<file path="src/rtl/core101_pkg.sv">
// Shared core types: architectural widths and the writeback entry carried
// between execute and the GPR write port.
package core101_pkg;

  localparam int XLEN       = 32;
  localparam int REG_ADDR_W = 5;
  localparam int NUM_REGS   = 32;

  typedef struct packed {
    logic [REG_ADDR_W-1:0] rd;
    logic [XLEN-1:0]       data;
  } wb_entry_t;

endpackage

</file>
<file path="src/rtl/gpr_wb_fifo.sv">
// Small synchronous FIFO buffering ALU writeback entries; power-of-two depth,
// pointers wrap naturally, push is ignored when full and pop when empty.
module gpr_wb_fifo
  import core101_pkg::*;
#(
  parameter int  DEPTH   = 4,
  parameter type entry_t = wb_entry_t,
  localparam int CNT_W   = $clog2(DEPTH + 1)
) (
  input  logic             clock_in,
  input  logic             reset_in,
  input  logic             push,
  input  entry_t           push_entry,
  input  logic             pop,
  output entry_t           head,
  output logic             full,
  output logic             empty,
  output logic [CNT_W-1:0] count
);

  localparam int PTR_W = $clog2(DEPTH);

  entry_t           mem [DEPTH];
  logic [PTR_W-1:0] wr_ptr;
  logic [PTR_W-1:0] rd_ptr;
  logic             do_push;
  logic             do_pop;

  assign full    = (count == CNT_W'(DEPTH));
  assign empty   = (count == '0);
  assign do_push = push & ~full;
  assign do_pop  = pop & ~empty;
  assign head    = mem[rd_ptr];

  // NOTE: non-blocking (<=) for every registered signal so all flops sample
  // pre-edge values regardless of statement order.
  always_ff @(posedge clock_in) begin
    if (reset_in) begin
      wr_ptr <= '0;
      rd_ptr <= '0;
      count  <= '0;
    end else begin
      if (do_push) wr_ptr <= wr_ptr + PTR_W'(1);
      if (do_pop)  rd_ptr <= rd_ptr + PTR_W'(1);
      case ({do_push, do_pop})
        2'b10:   count <= count + CNT_W'(1);
        2'b01:   count <= count - CNT_W'(1);
        default: count <= count;
      endcase
    end
  end

  // NOTE: storage is deliberately not reset; the pointers and count define
  // which entries are meaningful, so clearing the array buys nothing.
  always_ff @(posedge clock_in) begin
    if (do_push) mem[wr_ptr] <= push_entry;
  end

endmodule

</file>
<file path="src/rtl/gpr_writeback.sv">
// GPR writeback stage: merges buffered ALU results with priority loads into a
// single registered write port, filters x0 and tracks per-register busy bits.
module gpr_writeback
  import core101_pkg::*;
#(
  parameter int  DATA_WIDTH = XLEN,
  parameter int  ADDR_WIDTH = REG_ADDR_W,
  parameter int  FIFO_DEPTH = 4,
  localparam int NUM_R      = 2 ** ADDR_WIDTH,
  localparam int CNT_W      = $clog2(FIFO_DEPTH + 1)
) (
  input  logic                  clock_in,
  input  logic                  reset_in,
  input  logic                  issue_valid_in,
  input  logic [ADDR_WIDTH-1:0] issue_rd_addr_in,
  input  logic                  exe_valid_in,
  output logic                  exe_ready_out,
  input  logic [ADDR_WIDTH-1:0] exe_rd_addr_in,
  input  logic [DATA_WIDTH-1:0] exe_data_in,
  input  logic                  load_valid_in,
  input  logic [ADDR_WIDTH-1:0] load_rd_addr_in,
  input  logic [DATA_WIDTH-1:0] load_data_in,
  output logic                  gpr_write_enable_out,
  output logic [ADDR_WIDTH-1:0] gpr_rd_addr_out,
  output logic [DATA_WIDTH-1:0] gpr_rd_data_out,
  output logic [NUM_R-1:0]      busy_mask_out,
  output logic [CNT_W-1:0]      fifo_count_out
);

  typedef struct packed {
    logic [ADDR_WIDTH-1:0] rd;
    logic [DATA_WIDTH-1:0] data;
  } entry_t;

  entry_t           push_entry;
  entry_t           fifo_head;
  entry_t           sel_entry;
  logic             fifo_full;
  logic             fifo_empty;
  logic             fifo_push;
  logic             fifo_pop;
  logic             load_sel;
  logic             sel_valid;
  logic [NUM_R-1:0] busy_next;

  // Ready depends only on the registered count, never on a same-cycle pop.
  assign exe_ready_out = ~reset_in & ~fifo_full;
  assign fifo_push     = exe_valid_in & exe_ready_out & (exe_rd_addr_in != '0);
  assign push_entry    = '{rd: exe_rd_addr_in, data: exe_data_in};
  assign load_sel      = load_valid_in & (load_rd_addr_in != '0);

  gpr_wb_fifo #(
    .DEPTH  (FIFO_DEPTH),
    .entry_t(entry_t)
  ) u_fifo (
    .clock_in  (clock_in),
    .reset_in  (reset_in),
    .push      (fifo_push),
    .push_entry(push_entry),
    .pop       (fifo_pop),
    .head      (fifo_head),
    .full      (fifo_full),
    .empty     (fifo_empty),
    .count     (fifo_count_out)
  );

  // NOTE: every signal written here gets a default first, so no path leaves
  // it unassigned and no latch is inferred.
  always_comb begin
    sel_valid = 1'b0;
    sel_entry = fifo_head;
    fifo_pop  = 1'b0;
    if (load_sel) begin
      sel_valid = 1'b1;
      sel_entry = '{rd: load_rd_addr_in, data: load_data_in};
    end else if (!fifo_empty) begin
      sel_valid = 1'b1;
      fifo_pop  = 1'b1;
    end
  end

  // Address and data hold their last value when no write is issued.
  always_ff @(posedge clock_in) begin
    if (reset_in) begin
      gpr_write_enable_out <= 1'b0;
      gpr_rd_addr_out      <= '0;
      gpr_rd_data_out      <= '0;
    end else if (sel_valid) begin
      gpr_write_enable_out <= 1'b1;
      gpr_rd_addr_out      <= sel_entry.rd;
      gpr_rd_data_out      <= sel_entry.data;
    end else begin
      gpr_write_enable_out <= 1'b0;
    end
  end

  // Clear on commit first, then set on issue, so a same-cycle set wins.
  always_comb begin
    busy_next = busy_mask_out;
    if (gpr_write_enable_out) busy_next[gpr_rd_addr_out] = 1'b0;
    if (issue_valid_in)       busy_next[issue_rd_addr_in] = 1'b1;
    busy_next[0] = 1'b0;
  end

  always_ff @(posedge clock_in) begin
    if (reset_in) busy_mask_out <= '0;
    else          busy_mask_out <= busy_next;
  end

  waw_issue_check: assert property (@(posedge clock_in) disable iff (reset_in)
    !(issue_valid_in && (issue_rd_addr_in != '0) && busy_mask_out[issue_rd_addr_in] &&
      !(gpr_write_enable_out && (gpr_rd_addr_out == issue_rd_addr_in))));

  x0_write_check: assert property (@(posedge clock_in) disable iff (reset_in)
    !(gpr_write_enable_out && (gpr_rd_addr_out == '0)));

endmodule
</file>
<file path="config.mk">
export PLATFORM = asap7
export DESIGN_NAME = gpr_writeback
export DESIGN_NICKNAME = d
export VERILOG_FILES = /design/src/rtl/core101_pkg.sv /design/src/rtl/gpr_wb_fifo.sv /design/src/rtl/gpr_writeback.sv
export SDC_FILE = /design/constraint.sdc
export NUM_CORES = 1
export LEC_CHECK = 0
export BUFFER_PORTS_ARGS = -buffer_cell BUFx4_ASAP7_75t_R
export CORE_UTILIZATION = 50
export CORNER = WC
export CTS_CLUSTER_SIZE = 12
export DETAILED_ROUTE_END_ITERATION = 10
export PLACE_DENSITY = 0.76
export SLEW_MARGIN = 20
export SYNTH_ARGS = -nofsm -noshare
export SYNTH_HDL_FRONTEND = slang
export SYNTH_SLANG_ARGS = --single-unit
</file>
<file path="constraint.sdc">
# times in ps, capacitances in fF
create_clock -name clock_in -period 550 [get_ports clock_in]
set_input_delay 110 -clock clock_in [delete_from_list [all_inputs] [get_ports clock_in]]
set_output_delay 110 -clock clock_in [all_outputs]
set_load 1 [all_outputs]
</file>
==> Word-level counts from Yosys, hierarchy flattened <==
Memory sizes are Yosys's and may differ from the RTL's. A register that Yosys moved wholly into a read port is not among the register bits.
Cells that the tools add are included.
{ "word_totals": {"in_bits": 84, "mem_bits_rw": 148, "out_inout_bits": 74, "memories": 1, "ff_bits": 77} }
{ "op_classes": {"eq_ne": 3, "add_sub_neg": 4, "n_mux": 16, "n_reduce_logical": 6, "order_cmp": 4, "n_bitwise": 12} }
{ "mem_list": {"columns": ["name", "depth", "width", "read_ports", "rd_ports_with_merged_regs", "wr", "line_no", "text"], "rows": [
  ["u_fifo.mem", 4, 37, 1, 1, 1, "gpr_wb_fifo.sv:23", "entry_t mem [DEPTH];"]
]} }
{ "ops": {"columns": ["op", "count"], "rows": [
  ["32-bit two-way mux", 2],
  ["37-bit two-way mux", 1],
  ["32-bit bitwise AND", 1],
  ["32-bit NOT", 1],
  ["32-bit bitwise OR", 1],
  ["5-bit by 6-bit < comparator with 1-bit output (second input constant)", 2],
  ["1-bit demux with 5-bit select", 2],
  ["5-bit by 1-bit >= comparator with 1-bit output (second input constant)", 2],
  ["5-bit nonzero test", 2],
  ["1-bit two-way mux", 8],
  ["1-bit bitwise AND", 6],
  ["3-bit one-hot mux with 2 select lines", 1],
  ["2-bit by 1-bit adder with 2-bit output (second input constant)", 2],
  ["2-bit two-way mux", 2],
  ["3-bit by 1-bit adder with 3-bit output (second input constant)", 1],
  ["3-bit == test (second input constant)", 1],
  ["3-bit zero test", 1],
  ["1-bit NOT", 3],
  ["3-bit by 1-bit subtractor with 3-bit output (second input constant)", 1],
  ["2-bit by 1-bit == test with 1-bit output (second input constant)", 1],
  ["2-bit == test (second input constant)", 1],
  ["1-bit logical AND", 2],
  ["2-bit nonzero test", 1]
]} }

==> Logic depth before layout (Yosys ltp) <==
Gate-level depths: netlist of run 1.
{ "depth": {"word_depth": 9, "ltp_mapped": 9, "mapped_depth_nobuf": 5} }

==> By module <==
A second synthesis of run 1 with hierarchy kept.
{ "hier_totals": {"hier_cells": 1313, "hier_area_um2": 161.532} }
{ "modules_own_cells": {"columns": ["module", "area_per_inst_um2", "cells_per_inst", "seq_area_each_um2", "instances"], "rows": [
  ["gpr_wb_fifo", 104.612, 857, 45.781, 1],
  ["gpr_writeback", 56.920, 456, 20.120, 1]
]} }

==> Worst setup path after synthesis of run 1 <==
OpenSTA, ideal clock, no wires.
{ "synth_path": {"kind": "input-to-reg", "start": "in reset_in", "end": "mem u_fifo.mem[3][16] (netlist bit)", "stages": 9, "required_ps": 521.9, "n_path_buf": 4, "setup_ps": 28.1, "setup_slack_ps": 119.1, "arrival_time_ps": 402.8, "cell_sequence": "BUFx6f > INVx5 > OA211x2 > BUFx6f > AND4x2 > BUFx6f > BUFx6f > AND2x2 > AO21x2"} }
{ "synth_between": {"elab_chain_len": 7} }
{ "synth_rtl": {"columns": ["item", "line_no", "text"], "rows": [
  ["from (decl)", "gpr_writeback.sv:13", "input logic reset_in,"],
  ["1-bit NOT", "gpr_writeback.sv:47", "assign exe_ready_out = ~reset_in & ~fifo_full;"],
  ["1-bit bitwise AND", "gpr_writeback.sv:47", null],
  ["1-bit bitwise AND (2 in a row)", "gpr_writeback.sv:48", "assign fifo_push = exe_valid_in & exe_ready_out & (exe_rd_addr_in != '0);"],
  ["1-bit bitwise AND", "gpr_wb_fifo.sv:31", "assign do_push = push & ~full;"],
  ["1-bit two-way mux", "gpr_wb_fifo.sv:56", "if (do_push) mem[wr_ptr] <= push_entry;"],
  ["1-bit two-way mux (not written as such)", "gpr_wb_fifo.sv:56", null],
  ["to (decl)", "gpr_wb_fifo.sv:23", null]
]} }
Every way passes these cells.

==> Final worst setup path of run 1 <==
{ "layout_path": {"start": "reg u_fifo.count[1]", "end": "out exe_ready_out"} }
{ "layout_between": {"elab_chain_len": 3} }
{ "layout_rtl": {"columns": ["item", "line_no", "text"], "rows": [
  ["from (decl)", "gpr_wb_fifo.sv:18", "output logic [CNT_W-1:0] count"],
  ["from (signal assigned)", "gpr_wb_fifo.sv:46", "2'b10: count <= count + CNT_W'(1);"],
  ["from (signal assigned)", "gpr_wb_fifo.sv:47", "2'b01: count <= count - CNT_W'(1);"],
  ["from (signal assigned)", "gpr_wb_fifo.sv:48", "default: count <= count;"],
  ["3-bit == test", "gpr_wb_fifo.sv:29", "assign full = (count == CNT_W'(DEPTH));"],
  ["1-bit NOT", "gpr_writeback.sv:47", null],
  ["1-bit bitwise AND", "gpr_writeback.sv:47", null],
  ["to (decl)", "gpr_writeback.sv:17", "output logic exe_ready_out,"]
]} }
Every way passes these cells.

==> run metrics, run 1 <==
ys async rst share=0; initial drt markers=258; clock sinks=226; final hold vios=0; Core Area=303 um^2; Primary FF master, synth=DFFHQNx1; Worst path slowest cell=DFFHQNx1; IO Pins=158; Max Root-Sink Buffers=3; R2R cell count=6; Clock transition at path regs=24 ps; gpl congestion=roughly 0.54; setup TNS=0 ps; final net count=between 1000 and 1500; Worst path max stage delay=between 100 and 150 ps; largest cells by area after synthesis=DFFHQNx1 42%, AO21x1 7.9%, NOR2x1 7.9%; Worst setup EP type=primary output; LEAKAGE=approximately 2300 nW; GR Util All Layers=0.0914; Synth area leader=DFFHQNx1; Worst EP arrival=approximately 380 ps; Period minus WS final=490 ps; drt drc=0; Max-Cap Viols=0; max frequency=approximately 2000 MHz; Vias/cell=7.00; WP buf/inv=1; DR WL/cell=between 1.5 and 2 um; DRT Wirelength=2950 um; Die X=19.6 um; Final Max Tran Viols=0; commonest cells in the netlist=226 x DFFHQNx1, 157 x INVx1, 141 x AO21x1, 141 x NOR2x1, 115 x NAND2x1; Tightest Pin Transition=212 ps; post-synthesis cell area=155 um^2; htree depth=1; postcts setup bufs=0; cell with the most instances after synthesis=DFFHQNx1; syn nets=1333; area grow syn2layout=11.9%; clock latency on the worst-skew pair=~140 ps; Slew headroom=0.338; Seq cells post-synth=226; status=complete, no violations; die area=slightly below 400 um^2; share of cells above drive strength 1=0.346; number of port buffers=156; Core Rows=between 60 and 70; via count=roughly 10000; fin crit share=0.891; root buffer cell=BUFx4; Peak VDD IR=1890 uV; Synth top area share=0.424; antenna-violating nets left=0; CP Class=flop to primary output; Avg Inst Size Synth=between 0.1 and 0.15 um^2; RSZ-0062 raised after global routing=false; ant diodes=0; dpl hpwl=1970 um; first-pass GRT wire length=between 4000 and 5000 um; vias in the first global route=9711; final global-route overflow total=0; Max Fanout on Critical Path=7; First-pass DRT Iterations=4; CP cell instances=NAND2x2, OA21x2, BUFx4; die height=slightly below 20 um; Worst path depth=3; largest net degree at the start of global routing=a little under 60; CTS tree=built; Starting Density=0.512; CTS Hold Bufs=0; # setup viols final=0; Worst Skew=10.8 ps; Synth Instances=1249; startpoint class of the critical path=flop; Seq/Total Area, Yosys=0.424; post-CTS resize count=0; CTS Buf Count=28; YS warnings=1; critical path required time=440 ps; Power Total=1.19 mW; Min-Delay Path Class=input pin to flop; CP delay by family, top=flip-flops; Worst Hold Path Cells=2; synth unique cells=32; PD cells=6850 nW/um^2
[area by class of cell]
| type | instances | area (um^2) |
|---|---|---|
| Multi-Input combinational cell | 747 | 70.6 |
| Tap cell | 128 | 3.73 |
| Inverter | 159 | 7.04 |
| Tie cell | 1 | 0.0437 |
| Clock buffer | 51 | 7.64 |
| Sequential cell | 226 | 65.9 |
| Clock inverter | 1 | 0.0729 |
| Fill cell | 1559 | 129 |
| Timing Repair Buffer | 183 | 18.7 |
[sequential cells by signal, summed over array words and instances, names as in the netlist, named ones only]
register	count
busy_mask_out	31
gpr_write_enable_out	1
u_fifo.count	3
gpr_rd_addr_out	5
u_fifo.mem	148
gpr_rd_data_out	32
u_fifo.wr_ptr	2
u_fifo.rd_ptr	2
[metrics by stage]
| step | hold slack, ps | setup WS, ps | util | cells | cell area [um^2] |
|---|---|---|---|---|---|
| global placement | 96.6 | 52.7 | 0.547 | 1443 | 166 |
| finish | 13.0 | 60.0 | 0.573 | 1496 | 174 |
| floorplan | 94.5 | 119 | - | 1249 | 155 |
| detailed placement | 96.7 | 46.5 | 0.547 | 1443 | 166 |
| global route | 0.909 | 34.8 | 0.573 | 1496 | 174 |
| CTS | 8.29 | 54.0 | 0.573 | 1495 | 174 |
[logic make-up (layout without fill, tap and decap cells)]
family | count (synthesis) | after routing | synth area share
other | 1 | 1 | 0.000282
and+or+nand+nor | 412 | 412 | 0.234
AOI/OAI and AO/OA | 333 | 333 | 0.218
DFF | 226 | 226 | 0.424
buffers and inverters | 275 | 394 | 0.121
xor gates and xnor gates | 2 | 2 | 0.00206
[layout by cell type, fill, tap and decap left out, types with 3 or more instances in the layout]
cell,n
BUFx6f,8
BUFx4,159
OR4x1,4
AO21x1,141
AO33x2,5
AOI21x1,6
AND3x1,19
BUFx4f,15
NAND2x1,115
OR3x1,48
AND4x2,4
BUFx3,7
DFFHQNx1,224
AO32x1,32
BUFx8,26
OA21x2,30
AND2x2,74
BUFx5,3
NOR2x1,141
OA211x2,75
OR5x1,3
BUFx2,12
AO21x2,41
BUFx10,4
INVx1,156
[power breakdown]
part / leakage (nW) / switching, mW / internal (mW)
combinational: 1480 / 0.117 / 0.172
sequential: 652 / 0.0540 / 0.510
clock: 140 / 0.136 / 0.199
[per-layer routing]
metal / up-vias / routed length [um] / track usage
M1: 4268 / - / -
M2: 5580 / 1230 / 0.224
M3: 494 / 1350 / 0.175
M4: 129 / 245 / 0.0199
M5: 0 / 123 / 0.0273
M6: 0 / 0 / 0
M7: - / 0 / 0
[worst paths after layout]
path / startpoint / endpoint / slack, ps
worst max-delay path: u_fifo.count[1] / exe_ready_out / 60
worst min-delay path: exe_data_in[8] / u_fifo.mem[0][8] / 13
worst max register to register: u_fifo.count[1] / u_fifo.mem[3][23] / 61
worst min register to register: u_fifo.rd_ptr[0] / flop / 97
(Power assumes the default switching activity.)
==> inputs of run 2 (changes only) <==
Settings changed: REMOVE_ABC_BUFFERS set to 1, SYNTH_HIERARCHICAL set to 1, SYNTH_MINIMUM_KEEP_SIZE set to 0.
Clock period 550 ps to 460 ps, I/O delays scaled along.
==> run 2 against run 1 <==
Cell area is 6.1% higher. Count of clock-buffer cells in the layout is 2 lower. Critical endpoint is now u_fifo/mem[0][16]. Clock power is 9.5% higher. Sequential power is 20% higher. Largest cell class unchanged. Flip-flop and latch count stayed put.
==> run metrics, run 2 <==
wire length on M2=1310 um (+6.1%); DRT Wirelength=3280 um (+11%); most used cell, CP=NOR2x1; Tightest Pin Transition=244 ps (+32.3 ps); Seq/Total Area, Yosys=0.408 (-0.0162); adder-cell share of the synthesized area=0 (unchanged); commonest non-fill, non-tap cell in the layout=AO21x1; critical path required time=594 ps (+154 ps); Max Fanout on Critical Path=36 (+29); dpl ws=-24.9 ps (-71.4 ps); WP buf/inv=1 (unchanged); clock sinks=226 (unchanged); min setup slack post-route=2.04 ps (-57.9 ps); antenna-violating nets left=0 (unchanged); CP delay by family, top=simple AND/OR/NAND/NOR gates; Worst path max stage delay=93 ps (-29 ps); Period minus WS final=approximately 460 ps; status=complete, no violations; Seq cells post-synth=226 (unchanged); area of the multi-input gates=72.6 um^2 (+2.8%); vias in the first global route=10400 (+7.0%); clock latency on the worst-skew pair=148 ps (+4 ps); commonest non-fill, non-tap cells in the layout=236 x AO21x1, 223 x DFFHQNx1, 193 x INVx1; Inst Count DP=1516 (+5.1%); ys async rst share=0 (unchanged); Slew headroom=0.237 (-0.101); Worst path slowest cell=DFFHQNx1; share of cells above drive strength 1=0.327 (-0.0186); largest net degree at the start of global routing=42 (-29%); YS warnings=33 (+32); final hold vios=0 (unchanged); ant diodes=0 (unchanged); area grow syn2layout=14.2%; initial drt markers=320 (+24%); Core Area=319 um^2 (+5.3%); Synth Instances=1313 (+5.1%); Layout fillers=1580 (+1.3%); Worst setup EP type=flop; startpoint class of the critical path=flop; Avg Inst Size Synth=0.123 um^2 (-1.1%); htree depth=1 (unchanged); Primary FF master, synth=DFFHQNx1; dpl hpwl=2170 um (+10%); Starting Density=0.506 (-0.00674); Storage cell area=66.0 um^2 (about the same); Placed Area=172 um^2 (+3.6%); first-pass GRT wire length=5110 um (+8.5%); Power Total=1.34 mW (+12%); root buffer cell=BUFx4; Synth top area share=0.408 (-0.0162); synth unique cells=27 (-16%); CP Class=flop to flop; via count=11300 (+7.9%); Die X=20.0 um (+1.8%); First-pass DRT Iterations=4 (unchanged); Max Root-Sink Buffers=3 (unchanged); gpl congestion=0.543 (+1.0%); post-synthesis simple-gate area fraction=0.190 (-0.0441); RSZ-0062 raised after global routing=true; Worst EP arrival=592 ps (+212 ps); drt drc=0 (unchanged); max reg flops=148 (unchanged); final global-route overflow total=0 (unchanged); Compound-Gate Fraction of Synth Area=0.256 (+0.0383); die area=399 um^2 (+3.5%); Min-Delay Path Class=input pin to flop; CP cell instances=NAND2x2, NOR2x1, NOR2x1, AND3x2, AND2x2, OA211x2, BUFx10, NOR2x1, AO21x1; post-synthesis cell area=162 um^2 (+4.0%); setup TNS=0 ps (unchanged); Max-Cap Viols=0 (unchanged); die height=20.0 um (+1.8%); Final Max Tran Viols=0 (unchanged); M3 WL=1550 um (+15%); largest cells by area after synthesis=DFFHQNx1 41%, AO21x1 13%, NOR2x1 8.2%; Synth area leader=DFFHQNx1; Core Rows=66 (+3.1%); design area=184 um^2 (+6.1%); XOR/XNOR share of the synthesized area=0.00298 (+0.000914); Vias/cell=6.91 (-1.3%); commonest cells in the netlist=236 x AO21x1, 226 x DFFHQNx1, 197 x INVx1; Peak VDD IR=2570 uV (+36%); CTS Buf Count=28 (unchanged); fin crit share=0.996; Reg with most FFs=u_fifo/mem; number of port buffers=156 (unchanged); Clock transition at path regs=24 ps (about the same); final net count=1568 (+9.7%); PD cells=7250 nW/um^2 (+5.7%); # setup viols final=0 (unchanged); largest family of logic cells by synthesized area=compound AO/OA/AOI/OAI gates; LEAKAGE=2450 nW (+7.6%); final instance count without filler cells=1636 (+9.4%); IO Pins=158 (unchanged); DR WL/cell=2.00 um (+1.5%); routed wl M4=321 um (+31%); Worst Skew=13.9 ps (+3.05 ps); GR Util All Layers=0.0958 (+0.00444); max frequency=2180 MHz; top flop regs=u_fifo/mem (148), gpr_rd_data_out (32), busy_mask_out (31); cell with the most instances after synthesis=AO21x1; CTS tree=built
## run 2: cell types whose count changed after synthesis, moves of 26 or more
cell	previous run	this run
AOI21x1	6	34
AO221x1	0	35
BUFx6f	7	49
OA21x2	30	4
OR3x1	48	11
NAND2x1	115	53
INVx1	157	197
AND3x1	19	61
AND2x2	74	46
AO21x1	141	236
AO32x1	32	2
## run 2: final timing paths
check / startpoint / cells past startpoint / endpoint / slack [ps]
worst max-delay path: u_fifo/count[1] / 9 / u_fifo/mem[0][16] / 2
worst min-delay path: load_rd_addr_in[1] / 2 / gpr_rd_addr_out[1] / 11
worst max register to register: u_fifo/count[1] / 9 / u_fifo/mem[0][16] / 2
worst min register to register: busy_mask_out[20] / 2 / busy_mask_out[20] / 98
## run 2: kinds of logic after synthesis
logic type | after synthesis
DFF | 226
xor gates and xnor gates | 3
buffers and inverters | 328
other | 1
and+or+nand+nor | 347
AOI/OAI and AO/OA | 408
## run 2: final cells by class
| type | count | share of cell area |
|---|---|---|
| clock inverter | 1 | 0.000395 |
| tap | 132 | 0.0209 |
| inverter | 197 | 0.0470 |
| tie | 1 | 0.000237 |
| clock buffer | 49 | 0.0366 |
| multi-input combinational | 758 | 0.394 |
| timing repair buffer | 272 | 0.143 |
| sequential | 226 | 0.358 |
## run 2: report_power, final
group | switching [mW] | internal, mW | total [mW] | leakage, nW
Clock | 0.159 | 0.209 | 0.368 | 121
Sequential | 0.0641 | 0.613 | 0.678 | 677
Combinational | 0.111 | 0.177 | 0.290 | 1650
Total | 0.335 | 0.999 | 1.34 | 2450
## run 2: worst reg2reg max path: cells and delay by family (launching register included)
| family | cells | stage delay, ps |
|---|---|---|
| compound gates | 2 | 83 |
| buf+inv | 1 | 49 |
| flops | 1 | 93 |
| simple gates | 6 | 224 |
## run 2: routing by layer
layer	vias up	part of all wire	global-route usage
M1	4622	-	-
M2	5939	0.40	0.231
M3	638	0.47	0.191
M4	101	0.098	0.0231
M5	0	0.029	0.0206
M6	0	0	0
M7	-	0	0
## run 2: per-stage QoR
stage	util	hold WS (ps)
finish	0.577	10.6
CTS	0.568	0.330
global route	0.577	0.0279
floorplan	-	83.3
detailed placement	0.539	97.8
global placement	0.539	96.8
## run 2: what timing repair did
action | CTS | global route
pin swaps | 0 | 2
setup endpoints to repair | 8 | 86
resized for setup | 2 | 11
setup buffers | 0 | 1
endpoints found under the hold margin | 98 | 39
hold buffers | 34 | 35
==> inputs of run 3 (changes only) <==
Settings changed: PLACE_DENSITY 0.76 to 0.79, SETUP_SLACK_MARGIN set to 2.0.
==> run 3 against run 2 <==
The flow now finishes with violations (negative setup slack). Cell count is 0.49% higher. Die area stayed put. Routed wire length is 0.79% higher. Critical path depth stayed put. Hold slack better by 1.6 ps. Non-clock buffer count is 8 higher. Sequential share of layout area is 0.085 points lower. Largest power group unchanged.
==> run metrics, run 3 (synthesis gave the netlist of run 2 again) <==
first-pass GRT wire length=5180 um (+1.5%); worst reg2reg path startpoint=u_fifo/count[1]; # setup viols final=2 (+2); LEAKAGE=2450 nW (about the same); Max-Cap Viols=0 (unchanged); CTS Buf Count=28 (unchanged); die height=20.0 um (unchanged); CP Class=flop to flop; failing checks=negative setup slack; antenna-violating nets left=0 (unchanged); Reg with most FFs=u_fifo/mem; share of cells above drive strength 1=0.331 (+0.00422); Worst Hold Path Cells=3 (+1); PD cells=7220 nW/um^2 (-0.36%); drt drc=0 (unchanged); dpl hpwl=2200 um (+1.7%); commonest non-fill, non-tap cells in the layout=236 x AO21x1, 223 x DFFHQNx1, 192 x INVx1; Worst EP arrival=591 ps (about the same); post-layout util=0.579 (+0.00137); gpl congestion=0.536 (-1.4%); Max Fanout on Critical Path=28 (-22%); Slew headroom=0.345 (+0.108); largest net degree at the start of global routing=53 (+26%); Vias/cell=6.94 (+0.45%); CP cell instances=NAND2x2, NOR2x1, NOR2x1, AND3x2, AND2x2, OA211x2, BUFx10, NOR2x1, AO21x1; Worst path max stage delay=93 ps (about the same); Core Rows=66 (unchanged); htree depth=1 (unchanged); initial drt markers=364 (+14%); critical path required time=591 ps (-3 ps); area grow syn2layout=14.4%; worst hold slack=12.2 ps (+1.60 ps); max reg flops=148 (unchanged); Inst Count DP=1520 (+0.26%); most used cell, CP=NOR2x1; IO Pins=158 (unchanged); min setup slack post-route=-0.288 ps (-2.33 ps); fin crit share=1.00 (+0.00506); Worst setup EP type=flop; commonest non-fill, non-tap cell in the layout=AO21x1; startpoint class of the critical path=flop; status=finished, violations left; Die X=20.0 um (unchanged); First-pass DRT Iterations=4 (unchanged); R2R cell count=9 (unchanged); Final Max Tran Viols=0 (unchanged); dpl ws=-21.2 ps (+3.68 ps); final net count=1576 (+0.51%); RSZ-0062 raised after global routing=true; clock sinks=226 (unchanged); Tightest Pin Transition=210 ps (-34.6 ps); via count=11400 (+0.94%); vias in the first global route=10600 (+1.6%); clock latency on the worst-skew pair=145 ps (-3 ps); final hold vios=0 (unchanged); Max Root-Sink Buffers=3 (unchanged); Worst path slowest cell=DFFHQNx1; CTS tree=built; min-delay src=issue_rd_addr_in[2]; number of port buffers=156 (unchanged); max frequency=2170 MHz (-0.51%); DRT Wirelength=3300 um (+0.79%); final global-route overflow total=0 (unchanged); ant diodes=0 (unchanged); root buffer cell=BUFx4; Clock transition at path regs=22 ps (-3 ps); Worst Skew=12.9 ps (-0.926 ps); final instance count without filler cells=1644 (+0.49%); GR Util All Layers=0.0968 (+0.00101); DR WL/cell=2.01 um (+0.30%); Peak VDD IR=2670 uV (+4.1%); setup TNS=-0.360 ps (-0.360 ps); CP Launch Point=u_fifo/count[1]; die area=399 um^2 (unchanged); Starting Density=0.506 (unchanged); Core Area=319 um^2 (unchanged); top flop regs=u_fifo/mem (148), gpr_rd_data_out (32), busy_mask_out (31); Period minus WS final=460 ps (+2.33 ps); Min-Delay Path Class=input pin to flop
[run 3: final timing paths]
path	to	slack (ps)
worst max-delay path	u_fifo/mem[0][25]	-0.3
worst min-delay path	busy_mask_out[24]	12
worst max register to register	u_fifo/mem[0][25]	-0.3
worst min register to register	busy_mask_out[17]	98
[run 3: final cells by class]
class	instances	area [um^2]
Tap cell	132	3.85
Timing Repair Buffer	280	26.9
Fill cell	1568	135
Multi-Input combinational cell	758	72.6
Sequential cell	226	66.0
Clock buffer	50	6.78
Inverter	197	8.69
Tie cell	1	0.0437
[run 3: worst max-delay path, delay by kind of cell, from the launching register on]
family / cells / cell delay (ps)
and+or+nand+nor: 6 / 200
DFF: 1 / 93
AOI/OAI and AO/OA: 2 / 89
buffers and inverters: 1 / 52
[run 3: per-layer routing]
layer / part of all wire / wire [um] / track usage / vias up
M1: - / - / - / 4638
M3: 0.48 / 1570 / 0.195 / 675
M4: 0.10 / 340 / 0.0260 / 105
M5: 0.026 / 86 / 0.0191 / 3
M7: 0 / 0 / 0 / -
M6: 0 / 0 / 0 / 0
M2: 0.39 / 1300 / 0.230 / 5985
[run 3: metrics by stage]
stage / power, mW / area, um^2
6_report: 1.33 / 185
5_1_grt: 1.38 / 185
4_1_cts: 1.33 / 182
3_5_place_dp: 0.972 / 172
3_3_place_gp: 0.968 / 172
2_1_floorplan: 0.906 / 147
[run 3: where the power goes]
part / total, mW / leakage (nW) / switching (mW) / internal (mW)
clock: 0.364 / 120 / 0.158 / 0.207
combinational: 0.293 / 1650 / 0.113 / 0.178
sequential: 0.678 / 677 / 0.0639 / 0.613
[run 3: repair_timing]
item / 4_1_cts / 5_1_grt
setup buffers: 0 / 2
gates resized for setup: 5 / 10
pin swaps: 1 / 2
endpoints found under the hold margin: 101 / 33
hold buffers: 37 / 33
endpoints found under the setup margin: 34 / 97
